**src/rtl/imem_program_loader_if.sv**
```systemverilog
// Byte-stream input and instruction-memory write port of the program loader.
// The loader is the slave of the byte stream and the source of the memory writes.
interface imem_program_loader_if #(
  parameter int unsigned ADDR_W = 8
);
  logic [7:0]        in_data;
  logic              in_valid;
  logic              in_ready;
  logic              imem_we;
  logic [ADDR_W-1:0] imem_addr;
  logic [31:0]       imem_wdata;

  modport master (
    output in_data, in_valid,
    input  in_ready, imem_we, imem_addr, imem_wdata
  );

  modport slave (
    input  in_data, in_valid,
    output in_ready, imem_we, imem_addr, imem_wdata
  );
endinterface

```
**src/rtl/imem_program_loader.sv**
```systemverilog
// Loads a length-prefixed, XOR-checksummed byte image into instruction memory as big-endian
// 32-bit words, holding the CPU in reset until the image has loaded and its checksum matches.
module imem_program_loader #(
  parameter int unsigned ADDR_W    = 8,
  parameter int unsigned MAX_WORDS = (1 << ADDR_W)
) (
  input  logic                 clk,
  input  logic                 reset,
  input  logic                 start,
  imem_program_loader_if.slave bus,
  output logic                 cpu_hold,
  output logic                 done,
  output logic                 error,
  output logic [ADDR_W:0]      words_loaded
);

  localparam int unsigned WL_W  = ADDR_W + 1;
  localparam int unsigned CMP_W = 17;
  localparam logic [CMP_W-1:0] MAX_LEN = CMP_W'(MAX_WORDS);

  typedef enum logic [2:0] {
    IDLE,
    LEN_HI,
    LEN_LO,
    DATA,
    CHECK,
    DONE,
    ERR
  } state_e;

  state_e            state_q,      state_d;
  logic [7:0]        len_hi_q,     len_hi_d;
  logic [15:0]       len_q,        len_d;
  logic [23:0]       asm_q,        asm_d;
  logic [1:0]        byte_cnt_q,   byte_cnt_d;
  logic [7:0]        csum_q,       csum_d;
  logic [ADDR_W-1:0] addr_cnt_q,   addr_cnt_d;
  logic [WL_W-1:0]   words_q,      words_d;
  logic              in_ready_q,   in_ready_d;
  logic              imem_we_q,    imem_we_d;
  logic [ADDR_W-1:0] imem_addr_q,  imem_addr_d;
  logic [31:0]       imem_wdata_q, imem_wdata_d;
  logic              cpu_hold_q,   cpu_hold_d;
  logic              done_q,       done_d;
  logic              error_q,      error_d;
  logic              xfer_c;

  // Next-state, datapath and registered-output computation
  always_comb begin
    state_d      = state_q;
    len_hi_d     = len_hi_q;
    len_d        = len_q;
    asm_d        = asm_q;
    byte_cnt_d   = byte_cnt_q;
    csum_d       = csum_q;
    addr_cnt_d   = addr_cnt_q;
    words_d      = words_q;
    imem_we_d    = 1'b0;
    imem_addr_d  = imem_addr_q;
    imem_wdata_d = imem_wdata_q;
    xfer_c       = bus.in_valid && in_ready_q;

    case (state_q)
      IDLE, DONE, ERR: begin
        if (start) begin
          state_d    = LEN_HI;
          words_d    = '0;
          csum_d     = '0;
          addr_cnt_d = '0;
          byte_cnt_d = '0;
        end
      end
      LEN_HI: begin
        if (xfer_c) begin
          len_hi_d = bus.in_data;
          state_d  = LEN_LO;
        end
      end
      LEN_LO: begin
        if (xfer_c) begin
          len_d = {len_hi_q, bus.in_data};
          if (len_d == '0)                    state_d = CHECK;
          else if (CMP_W'(len_d) > MAX_LEN)   state_d = ERR;
          else                                state_d = DATA;
        end
      end
      DATA: begin
        if (xfer_c) begin
          csum_d     = csum_q ^ bus.in_data;
          asm_d      = {asm_q[15:0], bus.in_data};
          byte_cnt_d = byte_cnt_q + 2'd1;
          // Fourth byte completes a word: write it on the next cycle
          if (byte_cnt_q == 2'd3) begin
            imem_we_d    = 1'b1;
            imem_wdata_d = {asm_q, bus.in_data};
            imem_addr_d  = addr_cnt_q;
            addr_cnt_d   = addr_cnt_q + ADDR_W'(1);
            words_d      = words_q + WL_W'(1);
            if (CMP_W'(words_q) + CMP_W'(1) == CMP_W'(len_q)) state_d = CHECK;
          end
        end
      end
      CHECK: begin
        if (xfer_c) state_d = (bus.in_data == csum_q) ? DONE : ERR;
      end
      default: state_d = IDLE;
    endcase

    in_ready_d = (state_d == LEN_HI) || (state_d == LEN_LO) ||
                 (state_d == DATA)   || (state_d == CHECK);
    done_d     = (state_d == DONE);
    error_d    = (state_d == ERR);
    cpu_hold_d = (state_d != DONE);
  end

  always_ff @(posedge clk) begin
    if (reset) begin
      state_q      <= IDLE;
      len_hi_q     <= '0;
      len_q        <= '0;
      asm_q        <= '0;
      byte_cnt_q   <= '0;
      csum_q       <= '0;
      addr_cnt_q   <= '0;
      words_q      <= '0;
      in_ready_q   <= 1'b0;
      imem_we_q    <= 1'b0;
      imem_addr_q  <= '0;
      imem_wdata_q <= '0;
      cpu_hold_q   <= 1'b1;
      done_q       <= 1'b0;
      error_q      <= 1'b0;
    end else begin
      state_q      <= state_d;
      len_hi_q     <= len_hi_d;
      len_q        <= len_d;
      asm_q        <= asm_d;
      byte_cnt_q   <= byte_cnt_d;
      csum_q       <= csum_d;
      addr_cnt_q   <= addr_cnt_d;
      words_q      <= words_d;
      in_ready_q   <= in_ready_d;
      imem_we_q    <= imem_we_d;
      imem_addr_q  <= imem_addr_d;
      imem_wdata_q <= imem_wdata_d;
      cpu_hold_q   <= cpu_hold_d;
      done_q       <= done_d;
      error_q      <= error_d;
    end
  end

  assign bus.in_ready   = in_ready_q;
  assign bus.imem_we    = imem_we_q;
  assign bus.imem_addr  = imem_addr_q;
  assign bus.imem_wdata = imem_wdata_q;
  assign cpu_hold       = cpu_hold_q;
  assign done           = done_q;
  assign error          = error_q;
  assign words_loaded   = words_q;

endmodule
```
**src/flat_wrapper.sv**
```systemverilog
// flat-port wrapper written by rule: the top's interface ports become plain ports
module imem_program_loader_flat 
#(
  parameter int unsigned ADDR_W    = 8,
  parameter int unsigned MAX_WORDS = (1 << ADDR_W)
)
  (clk, reset, start, cpu_hold, done, error, words_loaded, bus_in_data, bus_in_valid, bus_in_ready, bus_imem_we, bus_imem_addr, bus_imem_wdata);
  imem_program_loader_if #(.ADDR_W(ADDR_W)) bus_i ();
  input  logic clk;
  input  logic reset;
  input  logic start;
  output logic cpu_hold;
  output logic done;
  output logic error;
  output logic [ADDR_W:0] words_loaded;
  input wire logic [$bits(bus_i.in_data)-1:0] bus_in_data;
  input wire logic [$bits(bus_i.in_valid)-1:0] bus_in_valid;
  output wire logic [$bits(bus_i.in_ready)-1:0] bus_in_ready;
  output wire logic [$bits(bus_i.imem_we)-1:0] bus_imem_we;
  output wire logic [$bits(bus_i.imem_addr)-1:0] bus_imem_addr;
  output wire logic [$bits(bus_i.imem_wdata)-1:0] bus_imem_wdata;
  assign bus_i.in_data = bus_in_data;
  assign bus_i.in_valid = bus_in_valid;
  assign bus_in_ready = bus_i.in_ready;
  assign bus_imem_we = bus_i.imem_we;
  assign bus_imem_addr = bus_i.imem_addr;
  assign bus_imem_wdata = bus_i.imem_wdata;
  imem_program_loader #(.ADDR_W(ADDR_W), .MAX_WORDS(MAX_WORDS)) u_core (.clk(clk), .reset(reset), .start(start), .bus(bus_i), .cpu_hold(cpu_hold), .done(done), .error(error), .words_loaded(words_loaded));
endmodule
```
**config.mk**
```make
export PLATFORM = asap7
export DESIGN_NAME = imem_program_loader_flat
export DESIGN_NICKNAME = d
export VERILOG_FILES = /design/src/rtl/imem_program_loader_if.sv /design/src/rtl/imem_program_loader.sv /design/src/flat_wrapper.sv
export SDC_FILE = /design/constraint.sdc
export NUM_CORES = 1
export LEC_CHECK = 0
export ABC_AREA = 1
export BUFFER_PORTS_ARGS = -buffer_cell BUFx2_ASAP7_75t_R
export CAP_MARGIN = 20
export CORE_MARGIN = 2
export CORE_UTILIZATION = 40
export CORNER = BC
export CTS_BUF_LIST = BUFx8_ASAP7_75t_R
export DETAILED_ROUTE_END_ITERATION = 10
export PLACE_DENSITY = 0.66
export SETUP_SLACK_MARGIN = 50.0
export SYNTH_ARGS = -nofsm -noshare
export SYNTH_HDL_FRONTEND = slang
export SYNTH_SLANG_ARGS = --single-unit
export TNS_END_PERCENT = 5
```
**constraint.sdc**
```tcl
# times in ps, capacitances in fF
create_clock -name clk -period 250 [get_ports clk]
set_input_delay 50 -clock clk [delete_from_list [all_inputs] [get_ports clk]]
set_output_delay 50 -clock clk [all_outputs]
set_load 2 [all_outputs]
```
==> results of run 1 <==
-- cell families after synthesis --
kind of cell | synth area share, %
flip-flops | 42.14
AND/OR/NAND/NOR | 16.81
AO/OA/AOI/OAI | 27.00
XOR/XNOR | 3.204
buffers and inverters | 10.84
-- state kept, by name, summed over array words and instances (netlist names) --
name	cells
u_core.addr_cnt_q	8
u_core.asm_q	24
u_core.bus.imem_addr	8
u_core.bus.imem_wdata	32
u_core.bus.imem_we	1
u_core.bus.in_ready	1
u_core.byte_cnt_q	2
u_core.cpu_hold	1
u_core.csum_q	8
u_core.done	1
u_core.error	1
u_core.len_hi_q	8
u_core.len_q	16
u_core.state_q	3
u_core.words_loaded	9
-- worst max-delay path, cell delays in order (launching register included) --
cell	delay [ps]
DFFHQNx1	47
BUFx6f	19
BUFx6f	13
AND2x2	15
NOR3x1	9
NAND2x1	11
NOR2x1	14
NAND3x2	18
NOR2x2	10
NAND2x2	11
NOR2x2	10
AOI21x1	19
NOR2x2	13
AND2x4	18
INVx4	4
-- final timing paths --
path / from / endpoint / slack [ps] / cells past startpoint
worst min register to register: u_core.len_q[15]$_SDFFE_PP0P_ / u_core.len_q[15]$_SDFFE_PP0P_ / 35 / 1
worst max register to register: u_core.words_loaded[0]$_SDFFE_PP0P_ / u_core.cpu_hold$_SDFF_PP1_ / 10 / 14
worst min-delay path: bus_in_data[0] / u_core.bus.imem_wdata[0]$_SDFFE_PP0P_ / 21 / 2
worst max-delay path: u_core.words_loaded[0]$_SDFFE_PP0P_ / u_core.cpu_hold$_SDFF_PP1_ / 10 / 14
-- synth_stat cells, drive strengths merged --
cell / instances
AND2: 26
AND3: 28
AND4: 6
AO21: 46
AO22: 1
AO32: 9
AOI21: 21
AOI211: 2
BUF: 35
CKINVDC: 1
DFFHQN: 123
INV: 135
NAND2: 33
NAND3: 10
NOR2: 28
NOR3: 5
OA21: 105
OA211: 11
OAI21: 18
OAI22: 6
OR4: 3
XNOR2: 1
XOR2: 16
-- power by group --
group / switching, mW / leakage, nW / total [mW] / internal [mW]
Combinational: 0.0899 / 48.1 / 0.154 / 0.0639
Sequential: 0.00508 / 20.4 / 0.763 / 0.758
Clock: 0.308 / 3.65 / 0.691 / 0.382
Total: 0.403 / 72.1 / 1.61 / 1.20
-- cell type report --
cell class	instances	area, sq um	share of cell area [%]
clock inverters	12	0.8894	0.8865
clock buffers	20	3.499	3.488
repair buffers	116	9.827	9.795
multi-input cells	375	40.50	40.37
flip-flops and latches	123	35.91	35.79
inverters	136	6.605	6.583
well taps	106	3.091	3.081
-- placed cells by master (no fill, tap or decap), types with 2 or more instances in the layout --
cell type  count
BUFx4f         3
INVx3          5
XOR2x2        16
AND2x4         2
INVx2         12
NOR3x1         4
AND4x1         6
BUFx3         40
OAI21x1       18
NAND2x2        4
OR4x1          3
BUFx2         64
BUFx8         20
DFFHQNx1     120
OAI22x1        6
OA211x2       11
BUFx6f         9
AO21x1        46
NOR2x1        21
AOI211x1       2
OA21x2       105
INVx5          3
NAND3x1        7
NOR2x2         7
AO32x1         9
DFFHQNx2       3
NAND2x1       29
INVx4          3
AND2x2        24
AOI21x1       21
AND3x1        26
INVx1        124
NAND3x2        3
-- metal layers --
| metal | track usage [%] | vias up | wire [microns] |
|---|---|---|---|
| M1 | - | 2361 | - |
| M2 | 12.60 | 3120 | 670 |
| M3 | 12.42 | 199 | 842 |
| M4 | 1.990 | 65 | 96 |
| M5 | 1.674 | 0 | 53 |
| M6 | 0 | 0 | 0 |
| M7 | 0 | - | 0 |
-- metrics by stage --
step	area (sq um)	util, %	total power [mW]	worst slack (ps)
2_1_floorplan	85.15	-	0.9074	2.960
3_3_place_gp	94.36	45.40	0.9370	-3.365
3_5_place_dp	94.36	45.40	0.9385	-6.755
4_1_cts	99.81	48.02	1.613	9.224
5_1_grt	100.3	48.26	1.640	-0.09537
6_report	100.3	48.26	1.608	9.613
-- timing repair --
action                     in CTS  in global routing
pin swaps                      13                 11
setup buffers                   6                  1
gates resized for setup         9                 16
setup endpoints to repair      58                 90
==> results.cfg, run 1 <==
[worst_hold_path]
min_path_type = in2reg

[grt]
grt_pass1_wl_microns = 2678
grt_pass1_vias = 5477
grt.overflow.total = 0
grt_max_degree = 28
grt_usage_pct = 5.924

[die]
die_width_microns = 18.59
start_util_pct = 40.94
row_count = 53
coreArea_sq_um = 207.9
fp.dieArea_sq_um = 345.4
die_h_microns = 18.59
io_pins = 66

[run]
timing.max_cap.violations = 0

[final_layout]
num_antenna_cells = 0
n_fill_cell = 1093
nets = 781
areaGrowthSynthToFinish_pct = 17.89
drive_gt1_share_pct = 43.35
finalNonFillerCells = 888

[synthesis]
synth_top_cell_area_share_pct = 42.14
syn_nets = 681
synthTopCellsByArea = DFFHQNx1, OA21x2, INVx1
syn_inst = 669
syn_area_sq_um = 85.10
ys_ff_latch = 123
avgSynthCellArea_sq_um = 0.1272
yosys.area.top_type = DFFHQNx1
ys_warn_count = 1
netlist-cell-type-count = 33
yosysSeqAreaShare_pct = 42.14

[power_and_ir_drop]
ir_drop_mv = 4.871
leakage_nw = 72.09
power_density_nw_per_um2 = 16020

[setup_path]
start_kind = register
cp.arrival_ps = 280
worst_setup_path_end_kind = register
required_ps = 289
worstPathMaxFanout = 4
worst-setup-path-type = reg2reg

[clocking]
cts.sinks = 123
cts_root_buffer = BUFx8
clock_latency_ps = 49
cts_tree = done
clockBufferDepth = 2
cts_made_buffers = 17
cts-hold-fix-buffers = 0
clk_pin_slew_ps = 12
cts_max_level = 4

[place]
post-place-cells = 849
place.detailed.hpwl_microns = 1289
port_buffers = 65
place_congestion = 0.5697

[timing]
drv_slew = 0
worst-slew-pin-transition_ps = 75.26
fin_hold_ws_ps = 20.75
slew_headroom_pct = 76.48
max_freq_mhz = 4160
tns_ps = 0
fin_worst_skew_ps = 4.991
setup_viol = 0
fin_crit_ps = 240.4
rsz0062_at_grt = yes
hold_violations = 0
fin_crit_sh_pct = 96.15

[route]
ant_nets = 0
first_pass_iters = 6
drc = 0
wl_per_cell_microns = 1.873
viasPerCell = 6.470
via_count = 5745
drtIter0Drc = 131
wirelength_microns = 1663

[status]
status = complete, no violations
Note: power is estimated with default switching activity, not from simulation.
==> run 2: changes to the inputs <==
--- a/config.mk
+++ b/config.mk
@@ -9,12 +9,13 @@
 export BUFFER_PORTS_ARGS = -buffer_cell BUFx2_ASAP7_75t_R
 export CAP_MARGIN = 20
 export CORE_MARGIN = 2
-export CORE_UTILIZATION = 40
+export CORE_UTILIZATION = 45
 export CORNER = BC
 export CTS_BUF_LIST = BUFx8_ASAP7_75t_R
 export DETAILED_ROUTE_END_ITERATION = 10
-export PLACE_DENSITY = 0.66
+export PLACE_DENSITY = 0.72
 export SETUP_SLACK_MARGIN = 50.0
+export SLEW_MARGIN = 5
 export SYNTH_ARGS = -nofsm -noshare
 export SYNTH_HDL_FRONTEND = slang
 export SYNTH_SLANG_ARGS = --single-unit
==> results.cfg, run 2 (synthesis gave the netlist of run 1 again) <==
[setup_path]
crit_path_frequent_cell = AND3x1
cp_num_buf_inv = 3
path_cells = AND3x2 -> AND3x1 -> BUFx10 -> INVx1 -> BUFx6f -> AND3x1 -> AO21x1
cp.arrival_ps = 291
max_stage_delay_ps = 53
rr_worst_depth = 7
timing.rr.end = u_core.bus.imem_wdata[3]$_SDFFE_PP0P_
slowest_stage = DFFHQNx1
start_kind = register
worst-setup-path-type = reg2reg
regToRegSetupSlack_ps = 2
path_delay_family = simple AND/OR/NAND/NOR gates
timing.rr.start = u_core.state_q[2]$_SDFF_PP0_
worst_setup_path_end_kind = register
worstPathMaxFanout = 37
required_ps = 293

[power_and_ir_drop]
finalPower_mw = 1.617
leakage_nw = 71.73
power_density_nw_per_um2 = 16140
ir_drop_mv = 4.607

[timing]
fin_crit_ps = 247.6
fin_ws_ps = 2.440
slew_headroom_pct = 70.66
rsz0062_at_grt = yes
hold_violations = 0
worst-slew-pin-transition_ps = 93.90
fin_worst_skew_ps = 2.662
drv_slew = 0
max_freq_mhz = 4039
fin_crit_sh_pct = 99.02
setup_viol = 0

[clocking]
cts_made_buffers = 17
clk_pin_slew_ps = 12
cts-hold-fix-buffers = 0
cts_max_level = 4
cts_root_buffer = BUFx8
cts.sinks = 123
cts_tree = done
clockBufferDepth = 2
clock_latency_ps = 47

[route]
wl_per_cell_microns = 1.864
drtIter0Drc = 124
ant_nets = 0
via_count = 5872
viasPerCell = 6.665
wl_m3_microns = 852
m2_length_microns = 629
m4_length_microns = 111
first_pass_iters = 4
wirelength_microns = 1642
drc = 0

[final_layout]
finalNonFillerCells = 881
num_antenna_cells = 0
nets = 780
largest_reg_flops = 32
n_fill_cell = 978
areaGrowthSynthToFinish_pct = 17.68
drive_gt1_share_pct = 43.66
fin_util_pct = 54.30
mostFrequentLayoutCells = INVx1, DFFHQNx1, OA21x2
multi_input_area_sq_um = 40.44
regArea_sq_um = 35.91
layout_commonest_cell = INVx1
stdcell_area_sq_um = 100.2

[die]
fp.dieArea_sq_um = 315.1
io_pins = 66
die_h_microns = 17.75
start_util_pct = 46.14
die_width_microns = 17.75
row_count = 50
coreArea_sq_um = 184.4

[place]
place_congestion = 0.5835
dp_slack_ps = -7.596
post-place-cells = 842
placed_area_sq_um = 94.04
place.detailed.hpwl_microns = 1249
port_buffers = 65

[worst_hold_path]
hold_path_end = u_core.bus.imem_wdata[0]$_SDFFE_PP0P_
whs_path_depth = 2
holdCritStartpoint = bus_in_data[0]
min_path_type = in2reg

[grt]
grt_max_degree = 38
grt_usage_pct = 6.440
grt_pass1_wl_microns = 2696
grt_pass1_vias = 5522
grt.overflow.total = 0

[run]
timing.max_cap.violations = 0

[status]
status = complete, no violations
==> run 2: cell types whose count changed in the layout (fill, tap and decap cells not counted), sizes merged <==
cell,change
BUF,-2
CKINVDC,+1
==> run 2: how the worst max path moves through the flow <==
stage,startpoint,to,slack (ps),cells after the start
6_report,u_core.state_q[2]$_SDFF_PP0_,u_core.bus.imem_wdata[3]$_SDFFE_PP0P_,2,7
5_1_grt,u_core.words_loaded[1]$_SDFFE_PP0P_,u_core.cpu_hold$_SDFF_PP1_,-4,14
4_1_cts,u_core.words_loaded[1]$_SDFFE_PP0P_,u_core.cpu_hold$_SDFF_PP1_,7,13
3_5_place_dp,u_core.words_loaded[3]$_SDFFE_PP0P_,u_core.cpu_hold$_SDFF_PP1_,-8,13
3_3_place_gp,u_core.words_loaded[3]$_SDFFE_PP0P_,u_core.cpu_hold$_SDFF_PP1_,-3,13
2_1_floorplan,u_core.words_loaded[0]$_SDFFE_PP0P_,u_core.cpu_hold$_SDFF_PP1_,3,14
==> run 2: where the power goes <==
group,internal (mW),total (mW),switching [mW]
clock,0.372,0.698,0.325
combinational,0.0651,0.156,0.0906
sequential,0.758,0.764,0.00567
==> run 2: cell type report <==
cell class,count,area share (%)
Multi-Input combinational cell,375,40.38
Sequential cell,123,35.86
Timing Repair Buffer,115,9.565
Inverter,136,6.639
Clock buffer,19,3.319
Tap cell,100,2.912
Clock inverter,13,1.325
==> run 2: per-layer routing <==
layer  up-vias  share of wire [%]  GRT usage (%)
M1        2360                  -              -
M2        3180                 38          13.55
M3         271                 52          13.74
M4          61                6.8          1.860
M5           0                2.9          1.952
M6           0                  0              0
M7           -                  0              0
==> run 2: timing repair <==
item                                    in CTS  in global routing
endpoints found under the hold margin        0                  0
setup buffers                                6                  1
endpoints found under the setup margin      72                 87
resized for setup                            5                 17
pin swaps                                    7                 18
==> run 2: stage by stage <==
step                      setup TNS (ps)  hold slack [ps]
after global placement            -3.181            34.77
after floorplan                        0            33.99
final                                  0            22.88
after detailed placement          -7.596            35.07
after CTS                              0            20.87
after global routing              -3.532            20.41
==> run 3: changes to the inputs <==
--- a/config.mk
+++ b/config.mk
@@ -9,11 +9,11 @@
 export BUFFER_PORTS_ARGS = -buffer_cell BUFx2_ASAP7_75t_R
 export CAP_MARGIN = 20
 export CORE_MARGIN = 2
-export CORE_UTILIZATION = 45
+export CORE_UTILIZATION = 54
 export CORNER = BC
 export CTS_BUF_LIST = BUFx8_ASAP7_75t_R
 export DETAILED_ROUTE_END_ITERATION = 10
-export PLACE_DENSITY = 0.72
+export PLACE_DENSITY = 0.82
 export SETUP_SLACK_MARGIN = 50.0
 export SLEW_MARGIN = 5
 export SYNTH_ARGS = -nofsm -noshare
==> results.cfg, run 3 (synthesis gave the netlist of run 1 again) <==
[status]
status = complete, no violations

[setup_path]
max_stage_delay_ps = 61
timing.rr.start = u_core.words_loaded[3]$_SDFFE_PP0P_
required_ps = 289
timing.rr.end = u_core.cpu_hold$_SDFF_PP1_
path_cells = CKINVDCx16 -> NAND3x2 -> INVx3 -> AOI21x1 -> NOR2x1 -> XOR2x2 -> INVx2 -> NAND2x2 -> NOR2x2 -> AOI21x1 -> NOR2x2 -> AND2x4 -> INVx4
slowest_stage = DFFHQNx2
worst-setup-path-type = reg2reg
cp_num_buf_inv = 4
endpoint = u_core.cpu_hold$_SDFF_PP1_
worst_setup_path_end_kind = register
rr_worst_depth = 13
cp.arrival_ps = 281
path_delay_family = simple AND/OR/NAND/NOR gates
crit_cells = 13
worstSetupStartpoint = u_core.words_loaded[3]$_SDFFE_PP0P_
regToRegSetupSlack_ps = 8
worstPathMaxFanout = 5
start_kind = register

[power_and_ir_drop]
ir_drop_mv = 5.056
leakage_nw = 69.80
finalPower_mw = 1.585
power_density_nw_per_um2 = 16150

[timing]
drv_slew = 0
fin_crit_ps = 241.8
hold_violations = 0
max_freq_mhz = 4135
fin_crit_sh_pct = 96.72
worst-slew-pin-transition_ps = 97.06
setup_viol = 0
rsz0062_at_grt = yes
slew_headroom_pct = 69.67
fin_worst_skew_ps = 2.814

[die]
die_width_microns = 16.55
row_count = 45
start_util_pct = 56.15
io_pins = 66
fp.dieArea_sq_um = 274.0
die_h_microns = 16.55
coreArea_sq_um = 151.6

[route]
viasPerCell = 6.784
wirelength_microns = 1650
wl_per_cell_microns = 1.916
ant_nets = 0
drtIter0Drc = 86
via_count = 5841
drc = 0
first_pass_iters = 4

[grt]
grt_pass1_vias = 5587
grt_max_degree = 32
grt_usage_pct = 7.421
grt_pass1_wl_microns = 2695
grt.overflow.total = 0

[worst_hold_path]
min_path_type = in2reg

[clocking]
cts_root_buffer = BUFx8
clock_latency_ps = 47
cts.sinks = 123
cts-hold-fix-buffers = 0
cts_tree = done
cts_made_buffers = 17
clockBufferDepth = 2
cts_max_level = 4
clk_pin_slew_ps = 12

[final_layout]
num_antenna_cells = 0
layout_commonest_cell = INVx1
nets = 772
n_fill_cell = 737
areaGrowthSynthToFinish_pct = 15.32
fin_util_pct = 64.75
drive_gt1_share_pct = 41.76
largest_reg_flops = 32
mostFrequentLayoutCells = INVx1, DFFHQNx1, OA21x2
finalNonFillerCells = 861

[place]
place_congestion = 0.5533
port_buffers = 65
post-place-cells = 826
place.detailed.hpwl_microns = 1243

[run]
timing.max_cap.violations = 0
-- run 3: worst min path at each step --
stage,from,end,depth (start not counted)
6_report,bus_in_data[0],u_core.bus.imem_wdata[0]$_SDFFE_PP0P_,2
5_1_grt,bus_in_data[0],u_core.bus.imem_wdata[0]$_SDFFE_PP0P_,2
4_1_cts,bus_in_data[0],u_core.bus.imem_wdata[0]$_SDFFE_PP0P_,2
3_5_place_dp,u_core.len_q[15]$_SDFFE_PP0P_,u_core.len_q[15]$_SDFFE_PP0P_,1
3_3_place_gp,u_core.len_q[11]$_SDFFE_PP0P_,u_core.len_q[11]$_SDFFE_PP0P_,1
2_1_floorplan,u_core.len_q[11]$_SDFFE_PP0P_,u_core.len_q[11]$_SDFFE_PP0P_,1
-- run 3: metal layers --
layer	routed length [microns]	global-route usage (%)	up-vias
M1	-	-	2341
M2	581	14.69	3111
M3	873	16.11	321
M4	143	2.610	68
M5	52	2.402	0
M6	0	0	0
M7	0	0	-
-- run 3: timing repair --
action / CTS / global route
resized for setup: 6 / 0
setup buffers: 5 / 0
pin swaps: 10 / 4
setup endpoints to repair: 84 / 112
endpoints found under the hold margin: 0 / 0
-- run 3: final cells by class --
class | instances | area, sq um | area share (%)
Multi-Input combinational cell | 375 | 40.20 | 40.96
Sequential cell | 123 | 35.91 | 36.59
Timing Repair Buffer | 107 | 8.675 | 8.840
Inverter | 136 | 6.532 | 6.656
Clock buffer | 19 | 3.324 | 3.387
Tap cell | 90 | 2.624 | 2.674
Clock inverter | 11 | 0.8748 | 0.8914
-- run 3: report_power, final --
group,internal (mW),total [mW],switching (mW)
sequential,0.758,0.763,0.00517
clock,0.364,0.669,0.304
combinational,0.0631,0.152,0.0890
total,1.19,1.58,0.399
-- run 3: worst register-to-register path: stages (launching register included) --
cell and delay (ps):
DFFHQNx2 61, CKINVDCx16 10, NAND3x2 20, INVx3 11, AOI21x1 11, NOR2x1 13
XOR2x2 28, INVx2 7, NAND2x2 9, NOR2x2 10, AOI21x1 19, NOR2x2 13
AND2x4 18, INVx4 4
-- run 3: through the flow --
step                      worst slack [ps]  TNS, ps  hold WS, ps  instance area (sq um)
after global routing                0.3083        0        21.38                  98.14
after CTS                            6.811        0        21.30                  98.14
after detailed placement            -5.868   -5.868        35.23                  93.17
after global placement              -2.062   -2.062        34.84                  93.17
after floorplan                      2.960        0        33.99                  85.15
final                                8.190        0        22.85                  98.14
